The PDK used here is ASAP7 with modified .lib files: the timing, capacitance and power values were changed, while the .lef, .gds and wire RC files are unchanged. All results below are for the modified .lib, and differ from what the original PDK gives.

===== src/rtl/mem_refill_port_arbiter.sv =====
// Shares one refill/evict memory port between two blocking caches, with one
// transaction in flight and round-robin grant. Responses are routed back to the granted requester only.
module mem_refill_port_arbiter #(
  parameter  int p_opaque_nbits = 8,
  parameter  int abw            = 32,
  parameter  int clw            = 128,
  localparam int lenw           = $clog2(clw/8),
  localparam int reqw           = 3 + p_opaque_nbits + abw + lenw + clw,
  localparam int respw          = 3 + p_opaque_nbits + lenw + clw
) (
  input  logic             clk,
  input  logic             reset,
  input  logic [reqw-1:0]  req0_msg,
  input  logic             req0_val,
  output logic             req0_rdy,
  input  logic             req0_domain,
  input  logic [reqw-1:0]  req1_msg,
  input  logic             req1_val,
  output logic             req1_rdy,
  input  logic             req1_domain,
  output logic [respw-1:0] resp0_msg,
  output logic             resp0_val,
  input  logic             resp0_rdy,
  output logic             resp0_domain,
  output logic             fail0,
  output logic [respw-1:0] resp1_msg,
  output logic             resp1_val,
  input  logic             resp1_rdy,
  output logic             resp1_domain,
  output logic             fail1,
  output logic [reqw-1:0]  memreq_msg,
  output logic             memreq_val,
  input  logic             memreq_rdy,
  output logic             memreq_domain,
  input  logic [respw-1:0] memresp_msg,
  input  logic             memresp_val,
  output logic             memresp_rdy,
  input  logic             memresp_domain,
  input  logic             fail
);

  typedef enum logic [1:0] {
    IDLE = 2'd0,
    SEND = 2'd1,
    WAIT = 2'd2
  } state_t;

  state_t           state_r, state_s;
  logic             gnt_r, gnt_s;
  logic             prio_r, prio_s;
  logic             dom_r, dom_s;
  logic             g_req_val_s;
  logic             g_resp_rdy_s;
  logic             guard_s;
  logic [clw-1:0]   resp_data_s;
  logic [respw-1:0] resp_msg_s;

  // Granted-side selects and the domain-escalation guard.
  always_comb begin
    g_req_val_s  = gnt_r ? req1_val  : req0_val;
    g_resp_rdy_s = gnt_r ? resp1_rdy : resp0_rdy;
    guard_s      = memresp_val & memresp_domain & ~dom_r;
    resp_data_s  = guard_s ? {clw{1'b0}} : memresp_msg[clw-1:0];
    resp_msg_s   = {memresp_msg[respw-1:clw], resp_data_s};
  end

  // State, grant, priority and latched-domain registers.
  always_ff @(posedge clk) begin
    if (!reset) begin
      state_r <= IDLE;
      gnt_r   <= 1'b0;
      prio_r  <= 1'b0;
      dom_r   <= 1'b0;
    end else begin
      state_r <= state_s;
      gnt_r   <= gnt_s;
      prio_r  <= prio_s;
      dom_r   <= dom_s;
    end
  end

  // Next-state and arbitration logic.
  always_comb begin
    state_s = state_r;
    gnt_s   = gnt_r;
    prio_s  = prio_r;
    dom_s   = dom_r;
    case (state_r)
      IDLE: begin
        if (req0_val && req1_val) begin
          gnt_s   = prio_r;
          dom_s   = prio_r ? req1_domain : req0_domain;
          state_s = SEND;
        end else if (req0_val) begin
          gnt_s   = 1'b0;
          dom_s   = req0_domain;
          state_s = SEND;
        end else if (req1_val) begin
          gnt_s   = 1'b1;
          dom_s   = req1_domain;
          state_s = SEND;
        end else begin
          state_s = IDLE;
        end
      end
      SEND: begin
        // A requester withdrawing val before acceptance forfeits its turn without rotating priority.
        if (!g_req_val_s) begin
          state_s = IDLE;
        end else if (memreq_rdy) begin
          state_s = WAIT;
          prio_s  = ~gnt_r;
        end else begin
          state_s = SEND;
        end
      end
      WAIT: begin
        if (memresp_val && g_resp_rdy_s) begin
          state_s = IDLE;
        end else begin
          state_s = WAIT;
        end
      end
      default: begin
        state_s = IDLE;
      end
    endcase
  end

  // Output routing; everything is zero outside the active phase.
  always_comb begin
    req0_rdy      = 1'b0;
    req1_rdy      = 1'b0;
    resp0_msg     = {respw{1'b0}};
    resp0_val     = 1'b0;
    resp0_domain  = 1'b0;
    fail0         = 1'b0;
    resp1_msg     = {respw{1'b0}};
    resp1_val     = 1'b0;
    resp1_domain  = 1'b0;
    fail1         = 1'b0;
    memreq_msg    = {reqw{1'b0}};
    memreq_val    = 1'b0;
    memreq_domain = 1'b0;
    memresp_rdy   = 1'b0;
    case (state_r)
      SEND: begin
        memreq_msg    = gnt_r ? req1_msg : req0_msg;
        memreq_domain = gnt_r ? req1_domain : req0_domain;
        memreq_val    = g_req_val_s;
        if (gnt_r) begin
          req1_rdy = memreq_rdy;
        end else begin
          req0_rdy = memreq_rdy;
        end
      end
      WAIT: begin
        memresp_rdy = g_resp_rdy_s;
        if (gnt_r) begin
          resp1_val    = memresp_val;
          resp1_msg    = resp_msg_s;
          resp1_domain = memresp_domain;
          fail1        = (fail & memresp_val) | guard_s;
        end else begin
          resp0_val    = memresp_val;
          resp0_msg    = resp_msg_s;
          resp0_domain = memresp_domain;
          fail0        = (fail & memresp_val) | guard_s;
        end
      end
      default: begin
        memresp_rdy = 1'b0;
      end
    endcase
  end

endmodule


===== config.mk =====
export PLATFORM = asap7
export DESIGN_NAME = mem_refill_port_arbiter
export DESIGN_NICKNAME = d
export VERILOG_FILES = /design/src/rtl/mem_refill_port_arbiter.sv
export SDC_FILE = /design/constraint.sdc
export NUM_CORES = 1
export LEC_CHECK = 0
export ABC_AREA = 0
export BUFFER_PORTS_ARGS = -buffer_cell BUFx2_ASAP7_75t_R
export CAP_MARGIN = 10
export CORE_AREA = 1 1 32.2 32.4
export CORNER = WC
export DETAILED_ROUTE_END_ITERATION = 8
export DIE_AREA = 0 0 33.2 33.4
export GPL_ROUTABILITY_DRIVEN = 0
export GPL_TIMING_DRIVEN = 1
export PLACE_DENSITY_LB_ADDON = 0.2
export SYNTH_ARGS = -nofsm -noshare
export SYNTH_HDL_FRONTEND = slang
export SYNTH_SLANG_ARGS = --single-unit
export WC_NLDM_LIB_FILES = /design/modified/asap7sc7p5t_AO_RVT_SS_nldm_211120.lib /design/modified/asap7sc7p5t_INVBUF_RVT_SS_nldm_220122.lib /design/modified/asap7sc7p5t_OA_RVT_SS_nldm_211120.lib /design/modified/asap7sc7p5t_SIMPLE_RVT_SS_nldm_211120.lib /design/modified/asap7sc7p5t_SEQ_RVT_SS_nldm_220123.lib

===== constraint.sdc =====
# times in ps, capacitances in fF
create_clock -name clk -period 930 [get_ports clk]
set_clock_uncertainty 15 [all_clocks]
set_input_delay 139.5 -clock clk [delete_from_list [all_inputs] [get_ports clk]]
set_output_delay 139.5 -clock clk [all_outputs]
set_load 3 [all_outputs]

===== asap7_excerpts/config.mk =====
# From asap7/config.mk (excerpt)
# A value set with ?= is a default, which the design's own settings replace.
export DONT_USE_CELLS          = *x1p*_ASAP7* *xp*_ASAP7*
export DONT_USE_CELLS          += SDF* ICG*
export PLACE_DENSITY ?= 0.60
export MIN_ROUTING_LAYER       ?= M2
export MIN_CLK_ROUTING_LAYER   ?= M4
export MAX_ROUTING_LAYER       ?= M7

===== asap7_excerpts/tech.lef =====
# From asap7/lef/asap7_tech_1x_201209.lef (excerpt)
LAYER M2
  TYPE ROUTING ;
  DIRECTION HORIZONTAL ;
  WIDTH 0.018 ;
  PITCH 0.045 0.036 ;
END M2
LAYER M3
  TYPE ROUTING ;
  DIRECTION VERTICAL ;
  PITCH 0.036 ;
  WIDTH 0.018 ;
END M3
LAYER M4
  TYPE ROUTING ;
  DIRECTION HORIZONTAL ;
  PITCH 0.048 ;
  WIDTH 0.024 ;
END M4
LAYER M5
  TYPE ROUTING ;
  DIRECTION VERTICAL ;
  PITCH 0.048 ;
  WIDTH 0.024 ;
END M5
LAYER M6
  TYPE ROUTING ;
  DIRECTION HORIZONTAL ;
  PITCH 0.064 ;
  WIDTH 0.032 ;
END M6
LAYER M7
  TYPE ROUTING ;
  DIRECTION VERTICAL ;
  PITCH 0.064 ;
  WIDTH 0.032 ;
  TYPE ROUTING ;
  DIRECTION VERTICAL ;
END M7
# From asap7/lef/asap7sc7p5t_28_R_1x_220121a.lef (excerpt)
SITE asap7sc7p5t
  CLASS CORE ;
  SIZE 0.054 BY 0.270 ;
END asap7sc7p5t

===== asap7_excerpts/setRC.tcl =====
# From asap7/setRC.tcl (excerpt)
# Resistance in kohm and capacitance in fF, per um of wire. Final timing uses extracted values instead.
set_layer_rc -layer M2 -resistance 4.62311E-02 -capacitance 1.84542E-01
set_layer_rc -layer M3 -resistance 3.63251E-02 -capacitance 1.53955E-01
set_layer_rc -layer M4 -resistance 2.03083E-02 -capacitance 1.89434E-01
set_layer_rc -layer M5 -resistance 1.93005E-02 -capacitance 1.71593E-01
set_layer_rc -layer M6 -resistance 1.18619E-02 -capacitance 1.76146E-01
set_layer_rc -layer M7 -resistance 1.25311E-02 -capacitance 1.47030E-01
set_wire_rc -signal -resistance 3.23151E-02 -capacitance 1.73323E-01
set_wire_rc -clock -resistance 5.13971E-02 -capacitance 1.44549E-01

===== asap7_excerpts/modified/cells.lib =====
/* modified .lib (not the original values) */
/* An excerpt, not the whole library; the values are the modified ones that the flow read. It holds,
   for a selection of cell families, the type with the most total area after synthesis of the first
   run. It also covers part of the worst setup path after synthesis of the first run. Some of that
   path's arcs have their delay table, with only the index points near the path's slews and loads.
   The other tables are samples, cut to their first index points. All files have the units and
   conditions of the first. Other cells, attributes and tables are omitted. */
/* /design/modified/asap7sc7p5t_AO_RVT_SS_nldm_211120.lib (modified) */
library (asap7sc7p5t_AO_RVT_SS_nldm_211120) {
  delay_model : table_lookup;
  capacitive_load_unit (1,ff);
  leakage_power_unit : "1pW";
  time_unit : "1ps";
  voltage_unit : "1V";
  input_threshold_pct_fall : 50;
  input_threshold_pct_rise : 50;
  nom_voltage : 0.63;
  output_threshold_pct_fall : 50;
  output_threshold_pct_rise : 50;
  slew_lower_threshold_pct_fall : 10;
  slew_lower_threshold_pct_rise : 10;
  slew_upper_threshold_pct_fall : 90;
  slew_upper_threshold_pct_rise : 90;
  lu_table_template (delay_template_7x7_x1) {
    variable_1 : input_net_transition;
    variable_2 : total_output_net_capacitance;
  }
  power_lut_template (power_template_7x7_x1) {
    variable_1 : input_transition_time;
    variable_2 : total_output_net_capacitance;
  }
  cell (AO21x1_ASAP7_75t_R) {
    area : 0.08748;
    leakage_power () {
      value : 3111.36;
    }
    pin (Y) {
      direction : output;
      function : "(A1 * A2) + (B)";
      max_capacitance : 46.08;
      timing () {
        related_pin : "A1";
        timing_sense : positive_unate;
        timing_type : combinational;
        cell_rise (delay_template_7x7_x1) {
          index_1 ("5, 10");
          index_2 ("0.72, 1.44, 2.88");
          values ( \
            "31.6442, 38.3779, 50.7839", \
            "33.2636, 40.0012, 52.4055" \
          );
        }
      }
      internal_power () {
        related_pin : "B";
        when : "(!A1 * !A2)";
        rise_power (power_template_7x7_x1) {
          index_1 ("5, 10");
          index_2 ("0.72, 1.44, 2.88");
          values ( \
            "0.0495404, 0.0511656, 0.0524076", \
            "0.0481054, 0.0497935, 0.0511528" \
          );
        }
      }
    }
    pin (A1) {
      direction : input;
      capacitance : 0.560812;
      rise_capacitance : 0.560812;
      fall_capacitance : 0.552695;
    }
    pin (A2) {
      direction : input;
      capacitance : 0.575795;
      rise_capacitance : 0.575535;
      fall_capacitance : 0.575795;
    }
    pin (B) {
      direction : input;
      capacitance : 0.576764;
      rise_capacitance : 0.572622;
      fall_capacitance : 0.576764;
    }
  }
}
/* /design/modified/asap7sc7p5t_INVBUF_RVT_SS_nldm_220122.lib (modified) */
library (asap7sc7p5t_INVBUF_RVT_SS_nldm_211120) {
  lu_table_template (delay_template_7x7_x1) {
    variable_1 : input_net_transition;
    variable_2 : total_output_net_capacitance;
  }
  power_lut_template (power_template_7x7_x1) {
    variable_1 : input_transition_time;
    variable_2 : total_output_net_capacitance;
  }
  cell (BUFx2_ASAP7_75t_R) {
    area : 0.0729;
    leakage_power () {
      value : 4620.46;
    }
    pin (Y) {
      direction : output;
      function : "A";
      max_capacitance : 92.16;
      timing () {
        related_pin : "A";
        timing_sense : positive_unate;
        timing_type : combinational;
        cell_rise (delay_template_7x7_x1) {
          index_1 ("20, 40, 80");
          index_2 ("2.88, 5.76");
          values ( \
            "45.7215, 58.2919", \
            "54.5947, 67.1767", \
            "68.0375, 80.7843" \
          );
        }
      }
      internal_power () {
        related_pin : "A";
        rise_power (power_template_7x7_x1) {
          index_1 ("5, 10, 20");
          index_2 ("1.44, 2.88");
          values ( \
            "0.0890071, 0.0930611", \
            "0.0877766, 0.0916949", \
            "0.0850694, 0.0883896" \
          );
        }
      }
    }
    pin (A) {
      direction : input;
      capacitance : 0.460915;
      rise_capacitance : 0.460915;
      fall_capacitance : 0.460801;
    }
  }
  cell (INVx1_ASAP7_75t_R) {
    area : 0.04374;
    leakage_power () {
      value : 862.733;
    }
    pin (Y) {
      direction : output;
      function : "!A";
      max_capacitance : 46.08;
      timing () {
        related_pin : "A";
        timing_sense : negative_unate;
        timing_type : combinational;
        cell_rise (delay_template_7x7_x1) {
          index_1 ("5, 10, 20");
          index_2 ("1.44, 2.88");
          values ( \
            "9.79761, 15.9987", \
            "11.0048, 17.213", \
            "13.4193, 19.6415" \
          );
        }
      }
    }
    pin (A) {
      direction : input;
      capacitance : 0.549828;
      rise_capacitance : 0.549828;
      fall_capacitance : 0.549206;
    }
  }
}
/* /design/modified/asap7sc7p5t_OA_RVT_SS_nldm_211120.lib (modified) */
library (asap7sc7p5t_OA_RVT_SS_nldm_211120) {
  lu_table_template (delay_template_7x7_x1) {
    variable_1 : input_net_transition;
    variable_2 : total_output_net_capacitance;
  }
  cell (OA211x2_ASAP7_75t_R) {
    area : 0.11664;
    leakage_power () {
      value : 3838.47;
    }
    pin (Y) {
      direction : output;
      function : "(A1 * B * C) + (A2 * B * C)";
      max_capacitance : 92.16;
      timing () {
        related_pin : "A1";
        timing_sense : positive_unate;
        timing_type : combinational;
        cell_rise (delay_template_7x7_x1) {
          index_1 ("5, 10, 20");
          index_2 ("1.44, 2.88");
          values ( \
            "31.7805, 37.2611", \
            "32.946, 38.4131", \
            "35.4335, 40.9166" \
          );
        }
      }
    }
    pin (A1) {
      direction : input;
      capacitance : 0.583748;
      rise_capacitance : 0.58057;
      fall_capacitance : 0.583748;
    }
    pin (A2) {
      direction : input;
      capacitance : 0.62101;
      rise_capacitance : 0.62101;
      fall_capacitance : 0.620429;
    }
    pin (B) {
      direction : input;
      capacitance : 0.470775;
      rise_capacitance : 0.470775;
      fall_capacitance : 0.464316;
    }
    pin (C) {
      direction : input;
      capacitance : 0.483951;
      rise_capacitance : 0.483951;
      fall_capacitance : 0.475067;
    }
  }
}
/* /design/modified/asap7sc7p5t_SIMPLE_RVT_SS_nldm_211120.lib (modified) */
library (asap7sc7p5t_SIMPLE_RVT_SS_nldm_211120) {
  lu_table_template (delay_template_7x7_x1) {
    variable_1 : input_net_transition;
    variable_2 : total_output_net_capacitance;
  }
  power_lut_template (power_template_7x7_x1) {
    variable_1 : input_transition_time;
    variable_2 : total_output_net_capacitance;
  }
  cell (AND2x2_ASAP7_75t_R) {
    area : 0.08748;
    leakage_power () {
      value : 3771.63;
    }
    pin (Y) {
      direction : output;
      function : "(A * B)";
      max_capacitance : 92.16;
      internal_power () {
        related_pin : "B";
        rise_power (power_template_7x7_x1) {
          index_1 ("5, 10");
          index_2 ("1.44, 2.88");
          values ( \
            "0.102748, 0.107225", \
            "0.101491, 0.105671" \
          );
        }
      }
    }
    pin (A) {
      direction : input;
      capacitance : 0.460921;
      rise_capacitance : 0.460921;
      fall_capacitance : 0.450269;
    }
    pin (B) {
      direction : input;
      capacitance : 0.5051;
      rise_capacitance : 0.504585;
      fall_capacitance : 0.5051;
    }
  }
  cell (AND3x1_ASAP7_75t_R) {
    area : 0.08748;
    pin (Y) {
      direction : output;
      function : "(A * B * C)";
      max_capacitance : 46.08;
      timing () {
        related_pin : "B";
        timing_sense : positive_unate;
        timing_type : combinational;
        cell_rise (delay_template_7x7_x1) {
          index_1 ("20, 40, 80");
          index_2 ("2.88, 5.76");
          values ( \
            "44.3975, 60.1401", \
            "48.2733, 64.0368", \
            "55.0188, 70.8979" \
          );
        }
      }
      timing () {
        related_pin : "C";
        timing_sense : positive_unate;
        timing_type : combinational;
        cell_fall (delay_template_7x7_x1) {
          index_1 ("5, 10");
          index_2 ("0.72, 1.44");
          values ( \
            "18.4677, 21.8395", \
            "19.8499, 23.2275" \
          );
        }
      }
    }
    pin (A) {
      direction : input;
      capacitance : 0.565128;
      rise_capacitance : 0.563457;
      fall_capacitance : 0.565128;
    }
    pin (B) {
      direction : input;
      capacitance : 0.526467;
      rise_capacitance : 0.526467;
      fall_capacitance : 0.517044;
    }
    pin (C) {
      direction : input;
      capacitance : 0.525653;
      rise_capacitance : 0.525653;
      fall_capacitance : 0.514409;
    }
  }
  cell (NAND2x1_ASAP7_75t_R) {
    area : 0.08748;
    leakage_power () {
      value : 1203.48;
    }
    pin (Y) {
      direction : output;
      function : "(!A) + (!B)";
      max_capacitance : 46.08;
      timing () {
        related_pin : "A";
        timing_sense : negative_unate;
        timing_type : combinational;
        cell_rise (delay_template_7x7_x1) {
          index_1 ("5, 10");
          index_2 ("0.72, 1.44");
          values ( \
            "17.3606, 22.8654", \
            "19.2676, 24.8196" \
          );
        }
      }
    }
    pin (A) {
      direction : input;
      capacitance : 0.841658;
      rise_capacitance : 0.841658;
      fall_capacitance : 0.812102;
    }
    pin (B) {
      direction : input;
      capacitance : 0.841244;
      rise_capacitance : 0.84116;
      fall_capacitance : 0.841244;
    }
  }
  cell (NOR2x1_ASAP7_75t_R) {
    area : 0.08748;
    leakage_power () {
      value : 2191.1;
    }
    pin (Y) {
      direction : output;
      function : "(!A * !B)";
      max_capacitance : 46.08;
      timing () {
        related_pin : "A";
        timing_sense : negative_unate;
        timing_type : combinational;
        cell_rise (delay_template_7x7_x1) {
          index_1 ("5, 10");
          index_2 ("0.72, 1.44");
          values ( \
            "14.7814, 19.7105", \
            "16.5114, 21.4771" \
          );
        }
      }
    }
    pin (A) {
      direction : input;
      capacitance : 0.883793;
      rise_capacitance : 0.858306;
      fall_capacitance : 0.883793;
    }
    pin (B) {
      direction : input;
      capacitance : 0.898315;
      rise_capacitance : 0.898315;
      fall_capacitance : 0.896695;
    }
  }
  cell (OR2x2_ASAP7_75t_R) {
    area : 0.08748;
    leakage_power () {
      value : 3337.25;
    }
    pin (Y) {
      direction : output;
      function : "(A) + (B)";
      max_capacitance : 92.16;
      timing () {
        related_pin : "A";
        timing_sense : positive_unate;
        timing_type : combinational;
        cell_rise (delay_template_7x7_x1) {
          index_1 ("5, 10, 20");
          index_2 ("1.44, 2.88, 5.76");
          values ( \
            "34.4561, 41.4648, 54.1499", \
            "36.9434, 43.9455, 56.6705", \
            "41.6563, 48.6403, 61.3348" \
          );
        }
      }
    }
    pin (A) {
      direction : input;
      capacitance : 0.633866;
      rise_capacitance : 0.622622;
      fall_capacitance : 0.633866;
    }
    pin (B) {
      direction : input;
      capacitance : 0.65234;
      rise_capacitance : 0.65234;
      fall_capacitance : 0.650992;
    }
  }
}
/* /design/modified/asap7sc7p5t_SEQ_RVT_SS_nldm_220123.lib (modified) */
library (asap7sc7p5t_SEQ_RVT_SS_nldm_220123) {
  lu_table_template (delay_template_7x7) {
    variable_1 : input_net_transition;
    variable_2 : total_output_net_capacitance;
  }
  cell (DFFHQNx1_ASAP7_75t_R) {
    area : 0.2916;
    leakage_power () {
      value : 4124.19;
    }
    pin (QN) {
      direction : output;
      function : "IQN";
      max_capacitance : 46.08;
      timing () {
        related_pin : "CLK";
        timing_sense : non_unate;
        timing_type : rising_edge;
        cell_rise (delay_template_7x7) {
          index_1 ("5, 10, 20");
          index_2 ("0.72, 1.44, 2.88");
          values ( \
            "49.6033, 55.105, 64.1137", \
            "50.9044, 56.4023, 65.4152", \
            "53.5541, 59.0485, 68.0581" \
          );
        }
      }
    }
    pin (CLK) {
      direction : input;
      capacitance : 0.607428;
      rise_capacitance : 0.607331;
      fall_capacitance : 0.607428;
    }
    pin (D) {
      direction : input;
      capacitance : 0.713627;
      rise_capacitance : 0.713627;
      fall_capacitance : 0.705374;
    }
    ff (IQN,IQNN) {
      clocked_on : "CLK";
      next_state : "!D";
    }
  }
}

The following results are with the modified .lib, not the original.
[Cells and area after synthesis of the first run, for the excerpt's cell types]
Instances and area
  AND2x2: count 394, total area 34.467 µm²
  AO21x1: count 179, total area 15.659 µm²
  AND3x1: count 161, total area 14.084 µm²
  BUFx2: count 67, total area 4.884 µm²
  DFFHQNx1: count 5, total area 1.458 µm²
  OA211x2: count 5, total area 0.583 µm²
  INVx1: count 6, total area 0.262 µm²
  NAND2x1: count 2, total area 0.175 µm²
  NOR2x1: count 1, total area 0.087 µm²
  OR2x2: count 1, total area 0.087 µm²
  types not in the excerpt (12): count 161, total area 19.858 µm²
  all cells: count 982, total area 91.606 µm²

[Cell delays on the worst setup path before layout of the first run]
No wires, ideal clock.
Launch
  path type: input to output
  arrival at the input port: 139.5 ps
Arc by arc
  AND3x1: timing arc C to Y, transitions fall to fall, slew at the input 0.0 ps, fanout 1, load capacitance 0.55 fF, arc delay 16.3 ps, output arrival 155.8 ps
  INVx1: timing arc A to Y, transitions fall to rise, slew at the input 9.3 ps, fanout 4, load capacitance 1.84 fF, arc delay 12.6 ps, output arrival 168.4 ps
  BUFx2: timing arc A to Y, transitions rise to rise, slew at the input 20.0 ps, fanout 10, load capacitance 5.03 fF, arc delay 55.1 ps, output arrival 223.5 ps
  BUFx2: timing arc A to Y, transitions rise to rise, slew at the input 53.7 ps, fanout 10, load capacitance 5.26 fF, arc delay 69.6 ps, output arrival 293.1 ps
  AND3x1: timing arc B to Y, transitions rise to rise, slew at the input 56.6 ps, fanout 1, load capacitance 3.00 fF, arc delay 51.7 ps, output arrival 344.9 ps
At the end point
  arrival time: 344.9 ps
  required time: 775.5 ps
  slack: 430.6 ps

The following results are with the modified .lib, not the original.
==> results of run 1 <==
[worst max-delay path: stages, from the launching register on]
cell,delay (ps)
DFFHQNx3,140
INVx5,57
AND3x4,91
BUFx6f,99
AND3x2,47
BUFx2,45
[per-stage QoR]
stage	setup WS [ps]	power, mW	std cells	hold WS (ps)	util [%]
final	170.3	0.1627	2164	88.53	16.62
after global routing	140.4	0.1726	2164	92.11	16.62
after CTS	170.3	0.1653	2163	89.53	16.59
after detailed placement	253.2	0.1562	2159	88.84	16.53
after global placement	260.3	0.1564	2159	86.76	16.53
after floorplan	430.6	0.1026	982	83.75	-
[state kept, by name, indices dropped and copies added (netlist names)]
signal,cells
dom_r,1
gnt_r,1
prio_r,1
state_r,2
[layer usage]
layer	vias to the layer above	GRT usage [%]
M2	6511	13.15
M1	5063	-
M5	10	4.774
M4	611	6.350
M7	-	0
M3	1374	12.75
M6	6	0.2765
[power by group through the flow]
stage	combinational, mW	clock [mW]	sequential [mW]
finish	0.147	0.00864	0.00677
global route	0.156	0.00914	0.00708
CTS	0.150	0.00868	0.00698
detailed placement	0.149	0	0.00709
global placement	0.149	0	0.00706
floorplan	0.0977	0	0.00489
[logic make-up after synthesis]
kind of cell | Yosys count | share of synthesized area (%)
buffers and inverters | 125 | 14.90
AND/OR/NAND/NOR | 662 | 65.06
flip-flops | 5 | 1.592
AO/OA/AOI/OAI | 190 | 18.45
[final cells by class]
class	instances	area (um2)
multi-input cells	852	76.50
repair buffers	1005	74.74
flip-flops and latches	5	1.487
clock inverters	1	0.04374
clock buffers	3	0.5249
fillers	4503	813.7
well taps	291	8.486
inverters	7	0.4082
[path summary, 6_finish.rpt]
check | startpoint | endpoint | slack [ps] | cells past startpoint
setup reg to reg | gnt_r | state_r[1] | 547 | 4
setup / recovery | gnt_r | resp1_msg[74] | 170 | 5
hold reg to reg | prio_r | prio_r | 89 | 2
hold / removal | prio_r | prio_r | 89 | 2
[cells in the mapped netlist, drive strengths merged (2+ instances only)]
master and count:
AND3 263, OA211 5, AND2 394, NAND2 2, INV 7, AO21 179, OA21 3, BUF 118
DFFHQN 5
==> impl_metrics.toml, run 1 <==
[grt]
grt_start_max_net_pins = 112
grt_pass1_vias = 13060
gr-usage-all-layers_pct = 7.429
overflow = 0
grt_pass1_wl_mm = 9.689

[synthesis]
synth_area_leaders = "AND2x2, AO21x1, AND3x1"
netlist_instances = 982
synth_fp_nets = 1487
ys_warn_count = 1
synthFlopType = "DFFHQNx1"
synth-seq-cells = 5
synth_top_area_share_pct = 37.63
yosysUniqueCellTypes = 22
synth_seq_area_share_pct = 1.592
synth_area_um2 = 91.61
yosys.area.top_type = "AND2x2"
postSynthAreaPerCell_um2 = 0.09329
async_reset_ff_share_pct = 0

[power]
pwr-share-comb_pct = 90.5
p_sw_share_pct = 53.24
ir_drop_uv = 276.2
p_int_mw = 0.07019
leakagePower_nw = 5869
p_sw_mw = 0.08662
p_per_area_mw_per_mm2 = 1003
clkPwrFrac_pct = 5.3
seq_power_share_pct = 4.2

[clock_tree]
cts_root_buf = "BUFx8"
post-cts-setup-buffers = 0
cts-resized-gates = 0
cts_hold_buf = 0
clkLatencyLatePin_ps = 79
cts_buffers = 3
cts_tree = "built"
clock_path_buffers = 2
clk_pin_slew_ps = 20
clock-sinks = 5
h-tree-depth = 1

[place]
io_buffers = 976
dpl.hpwl_mm = 6.524
place_area_um2 = 161.3

[timing]
fmax_mhz = 1316
tightest_slew_ps = 272.7
relSlewSlack_pct = 14.77
rsz0062_at_grt = "no"
hold_viol_final = 0
drv_slew = 0
setup_viol = 0
tns_ps = 0
finalCritPeriodShare_pct = 81.69
min_period_ps = 759.7

[route]
dr.pass1.iters = 3
drtIter0Drc = 229
viasPerCell = 6.273
m3WireLength_mm = 2.837
drt.antenna.violating_nets = 0
wl_m4_mm = 1.282
vias = 13580
route.detailed.drc = 0
wl_m2_mm = 2.283
routedWlPerCell_um = 3.389
drt_wl_total_mm = 7.333

[final_layout]
syn_to_final_growth_pct = 77.05
fin_nets = 2379
final_common_cell = "BUFx2"
layout_common_cells = "BUFx2, AND2x2, AO21x1"
layout-drive-gt1-share_pct = 80.94
diodes = 0
finish.instance_area_um2 = 162.2

[worst_setup_path]
end_kind = "primary output"
crit_fanout = 59
crit_path_start_kind = "flip-flop"
worstPathArrival_ps = 605
crit_type = "reg2out"
required_ps = 776

[outcome]
status = "completed"

[run]
cap_violations = 0

[die]
die_h_um = 33.40
ios = 977
die_w_um = 33.20
fp.coreArea_um2 = 975.9
start_util_pct = 9.387
row_count = 116
dieArea_mm2 = 0.001109

[min_path]
hold_path.class = "reg2reg"
No activity file was read; power rests on OpenSTA's default activity.
==> inputs of run 2 (changes only) <==
Settings changed: ABC_AREA 0 to 1, CORE_AREA 1 1 32.2 32.4 to 1 1 32.1 32.3, DIE_AREA 0 0 33.2 33.4 to 0 0 33.1 33.3.
Clock period 930 ps to 740 ps, I/O delays scaled along.
The following results are with the modified .lib, not the original.
==> impl_metrics.toml, run 2 <==
[route]
wl_m2_mm = 1.981
drt.antenna.violating_nets = 0
route.detailed.drc = 0
viasPerCell = 6.156
vias = 13500
m3WireLength_mm = 2.668
dr.pass1.iters = 4
routedWlPerCell_um = 2.920
drt_wl_total_mm = 6.404
wl_m4_mm = 1.224
drtIter0Drc = 164

[synthesis]
synthFlopType = "DFFHQNx1"
yosysUniqueCellTypes = 22
synth_area_leaders = "AND3x1, OAI21x1, OA21x2"
netlist_instances = 1000
synth_area_um2 = 91.59
async_reset_ff_share_pct = 0
ys_warn_count = 1
synthMostInstantiatedCell = "AND3x1"
synth_fp_nets = 1505
postSynthAreaPerCell_um2 = 0.09159
yosys.area.top_type = "AND3x1"
synth_top_area_share_pct = 27.03
synth_seq_area_share_pct = 1.592
synth_top_cells_by_count = "AND3x1, OAI21x1, OA21x2"
synth-seq-cells = 5

[timing]
finalCritPeriodShare_pct = 87.47
relSlewSlack_pct = 26.65
tns_ps = 0
hold_viol_final = 0
fmax_mhz = 1545
whs_ps = 62.43
tightest_slew_ps = 234.7
drv_slew = 0
min_period_ps = 647.3
rsz0062_at_grt = "no"
setup_viol = 0

[grt]
grt_pass1_wl_mm = 8.857
grt_pass1_vias = 13330
overflow = 0
gr-usage-all-layers_pct = 6.607
grt_start_max_net_pins = 58

[final_layout]
register_area_um2 = 1.487
final_cells = 2193
layout_common_cells = "BUFx2, AND3x1, OAI21x1"
syn_to_final_growth_pct = 78.53
fillCellCount = 4323
top_register = "state_r"
largest_reg_flops = 2
multi_input_area_um2 = 67.71
fin_util_pct = 16.96
fin_nets = 2411
layout-drive-gt1-share_pct = 65.41
diodes = 0
final_common_cell = "BUFx2"

[clock_tree]
clock-sinks = 5
cts_tree = "built"
cts_root_buf = "BUFx8"
cts_hold_buf = 0
clkLatencyLatePin_ps = 78
cts_buffers = 3
post-cts-setup-buffers = 0
cts-resized-gates = 0
clock_path_buffers = 2
h-tree-depth = 1
clk_pin_slew_ps = 19

[run]
cap_violations = 0

[min_path]
holdPathStages = 3
hold_path.class = "in2reg"

[power]
pwr-share-comb_pct = 92.1
power.total_mw = 0.2196
leakagePower_nw = 5420
seq_power_share_pct = 3.3
clkPwrFrac_pct = 4.7
ir_drop_uv = 289.0
p_sw_share_pct = 61.58
p_per_area_mw_per_mm2 = 1343
p_sw_mw = 0.1352
p_int_mw = 0.07895

[place]
dpl.hpwl_mm = 5.747
io_buffers = 976
placed_cells = 2189

[worst_setup_path]
worstPathArrival_ps = 521
required_ps = 614
crit_fanout = 47
reg2regPathDepth = 6
crit_path_start_kind = "flip-flop"
end_kind = "primary output"
crit_type = "reg2out"

[die]
die_h_um = 33.30
die_w_um = 33.10
dieArea_mm2 = 0.001102
start_util_pct = 9.500
ios = 977
fp.coreArea_um2 = 964.1
row_count = 115

[outcome]
status = "completed"
[run 2: cell count changes in the layout (fill, tap and decap cells not counted), sizes merged]
cell   delta
AO21    -175
BUF      +17
AND2    -388
OAI21   +183
OA21    +175
OA211     -5
OR3       -1
AND3     +32
AO32      -1
OR2       -1
NOR2      +6
NOR3      +1
INV     +189
[run 2: power by group through the flow]
stage	clock network, mW	registers (mW)	logic [mW]
2_1_floorplan	0	0.00598	0.136
3_3_place_gp	0	0.00736	0.205
3_5_place_dp	0	0.00740	0.204
4_1_cts	0.0103	0.00726	0.205
5_1_grt	0.0106	0.00732	0.213
6_report	0.0103	0.00717	0.202
[run 2: area by class of cell]
type / instances / area share, %
well taps: 288 / 5.136
clock inverters: 1 / 0.02675
clock buffers: 3 / 0.3210
repair buffers: 1022 / 46.65
inverters: 196 / 5.546
multi-input cells: 678 / 41.41
flip-flops and latches: 5 / 0.9095
[run 2: worst paths after layout]
| check | start | slack, ps | to |
|---|---|---|---|
| hold reg to reg | prio_r | 68 | prio_r |
| setup / recovery | gnt_r | 93 | resp1_msg[24] |
| hold / removal | reset | 62 | prio_r |
| setup reg to reg | gnt_r | 356 | state_r[1] |
[run 2: worst max-delay path, stage by stage, from the launching register on]
cell and delay [ps]:
DFFHQNx3 117, INVx11 31, AND3x4 74, BUFx3 87, AND3x1 37, BUFx2 46
[run 2: logic make-up (layout without fill, tap and decap cells)]
family,count (synthesis),in the layout,share of synthesized area (%)
AOI/OAI and AO/OA,367,367,43.78
DFF,5,5,1.592
buffers and inverters,317,1222,24.48
and+or+nand+nor,311,311,30.15
[run 2: metal layers]
layer  track usage [%]  share of wire, %  vias to the layer above
M4               5.899                19                      433
M1                   -                 -                     5155
M2               11.62                31                     6565
M3               12.29                42                     1348
M7                   0                 0                        -
M5               2.933               8.3                        0
M6                   0                 0                        0
[run 2: through the flow]
| stage | instance area (um2) | worst slack [ps] |
|---|---|---|
| floorplan | 91.59 | 300.1 |
| finish | 163.5 | 92.73 |
| global route | 163.5 | 71.79 |
| CTS | 163.5 | 98.16 |
| detailed placement | 162.9 | 170.5 |
| global placement | 162.9 | 172.3 |
==> inputs of run 3 (changes only) <==
Settings changed: REMOVE_ABC_BUFFERS from default to 1, SLEW_MARGIN from default to 10.
The following results are with the modified .lib, not the original.
==> impl_metrics.toml, run 3 (synthesized netlist as in run 2, its figures left out) <==
[place]
placed_cells = 2187
io_buffers = 976
dpl.hpwl_mm = 5.849
place_area_um2 = 162.6

[clock_tree]
cts_root_buf = "BUFx8"
clkLatencyLatePin_ps = 78
h-tree-depth = 1
clk_pin_slew_ps = 19
cts_buffers = 3
clock-sinks = 5
cts_hold_buf = 0
cts-resized-gates = 0
clock_path_buffers = 2
post-cts-setup-buffers = 0
cts_tree = "built"

[power]
power.total_mw = 0.2188
leakagePower_nw = 5383
p_per_area_mw_per_mm2 = 1341
ir_drop_uv = 574.8

[route]
drt_wl_total_mm = 6.595
drtIter0Drc = 129
route.detailed.drc = 0
viasPerCell = 6.184
routedWlPerCell_um = 3.010
drt.antenna.violating_nets = 0
vias = 13550
dr.pass1.iters = 4

[min_path]
hold_path.class = "in2reg"
min_from = "reset"

[die]
die_w_um = 33.10
row_count = 115
die_h_um = 33.30
dieArea_mm2 = 0.001102
fp.coreArea_um2 = 964.1
ios = 977
start_util_pct = 9.500

[worst_setup_path]
end_kind = "primary output"
required_ps = 614
rr_startpoint = "gnt_r"
crit_type = "reg2out"
crit_path_start_kind = "flip-flop"
critPathSlowestCell = "BUFx3"
crit_fanout = 34
worstPathArrival_ps = 568
max_stage_delay_ps = 122
path_cells = "BUFx6f > BUFx3 > OA21x2 > OAI21x1 > INVx1 > BUFx2"
critPathLaunch = "gnt_r"

[timing]
relSlewSlack_pct = 33.71
finalCritPeriodShare_pct = 93.83
fmax_mhz = 1440
hold_viol_final = 0
rsz0062_at_grt = "no"
drv_slew = 0
tightest_slew_ps = 212.1
min_period_ps = 694.3
setup_viol = 0

[final_layout]
diodes = 0
final_common_cell = "BUFx2"
fin_nets = 2409
largest_reg_flops = 2
layout-drive-gt1-share_pct = 65.37
layout_common_cells = "BUFx2, AND3x1, OAI21x1"
top_register = "state_r"
fillCellCount = 4397
finish.instance_area_um2 = 163.2
syn_to_final_growth_pct = 78.14
final_cells = 2191

[grt]
grt_pass1_wl_mm = 8.999
grt_start_max_net_pins = 72
gr-usage-all-layers_pct = 6.750
overflow = 0
grt_pass1_vias = 13110

[run]
cap_violations = 0

[outcome]
status = "completed"
run 3: final cells by class:
cell class | count | area [um2] | share of cell area (%)
sequential | 5 | 1.487 | 0.9114
inverter | 196 | 9.069 | 5.558
clock buffer | 3 | 0.5249 | 0.3217
tap | 288 | 8.398 | 5.147
clock inverter | 1 | 0.04374 | 0.02681
timing repair buffer | 1020 | 75.93 | 46.54
multi-input combinational | 678 | 67.71 | 41.50
run 3: worst paths after layout:
path                                   endpoint  slack, ps  depth (start not counted)
worst max-delay path            memreq_msg[124]         46                          6
worst min-delay path                     prio_r         60                          3
worst max register to register       state_r[1]        307                          7
worst min register to register           prio_r         66                          5
run 3: per-stage QoR:
stage	util, %	TNS, ps	hold slack (ps)	setup WS [ps]
finish	16.92	0	59.73	45.66
global route	16.92	0	62.42	24.58
CTS	16.92	0	59.28	45.44
detailed placement	16.87	0	66.99	134.2
floorplan	-	-377236	61.97	-1054
global placement	16.87	0	65.97	139.7
run 3: metal layers:
layer / global-route usage (%) / wire length (um) / up-vias
M3: 11.42 / 2539 / 1406
M2: 11.74 / 1999 / 6523
M6: 0 / 0 / 0
M7: 0 / 0 / -
M5: 4.068 / 716 / 0
M4: 6.623 / 1340 / 470
M1: - / - / 5151
run 3: critical path, delay by kind of cell, from the launching register on:
family | cells | cell delay, ps
buffers and inverters | 4 | 276
DFF | 1 | 114
AOI/OAI and AO/OA | 2 | 69
run 3: report_power, final:
group	leakage, nW	internal (mW)	switching, mW	total (mW)
clock network	24.7	0.00705	0.00331	0.0104
logic	5340	0.0664	0.129	0.201
registers	19.5	0.00541	0.00206	0.00749
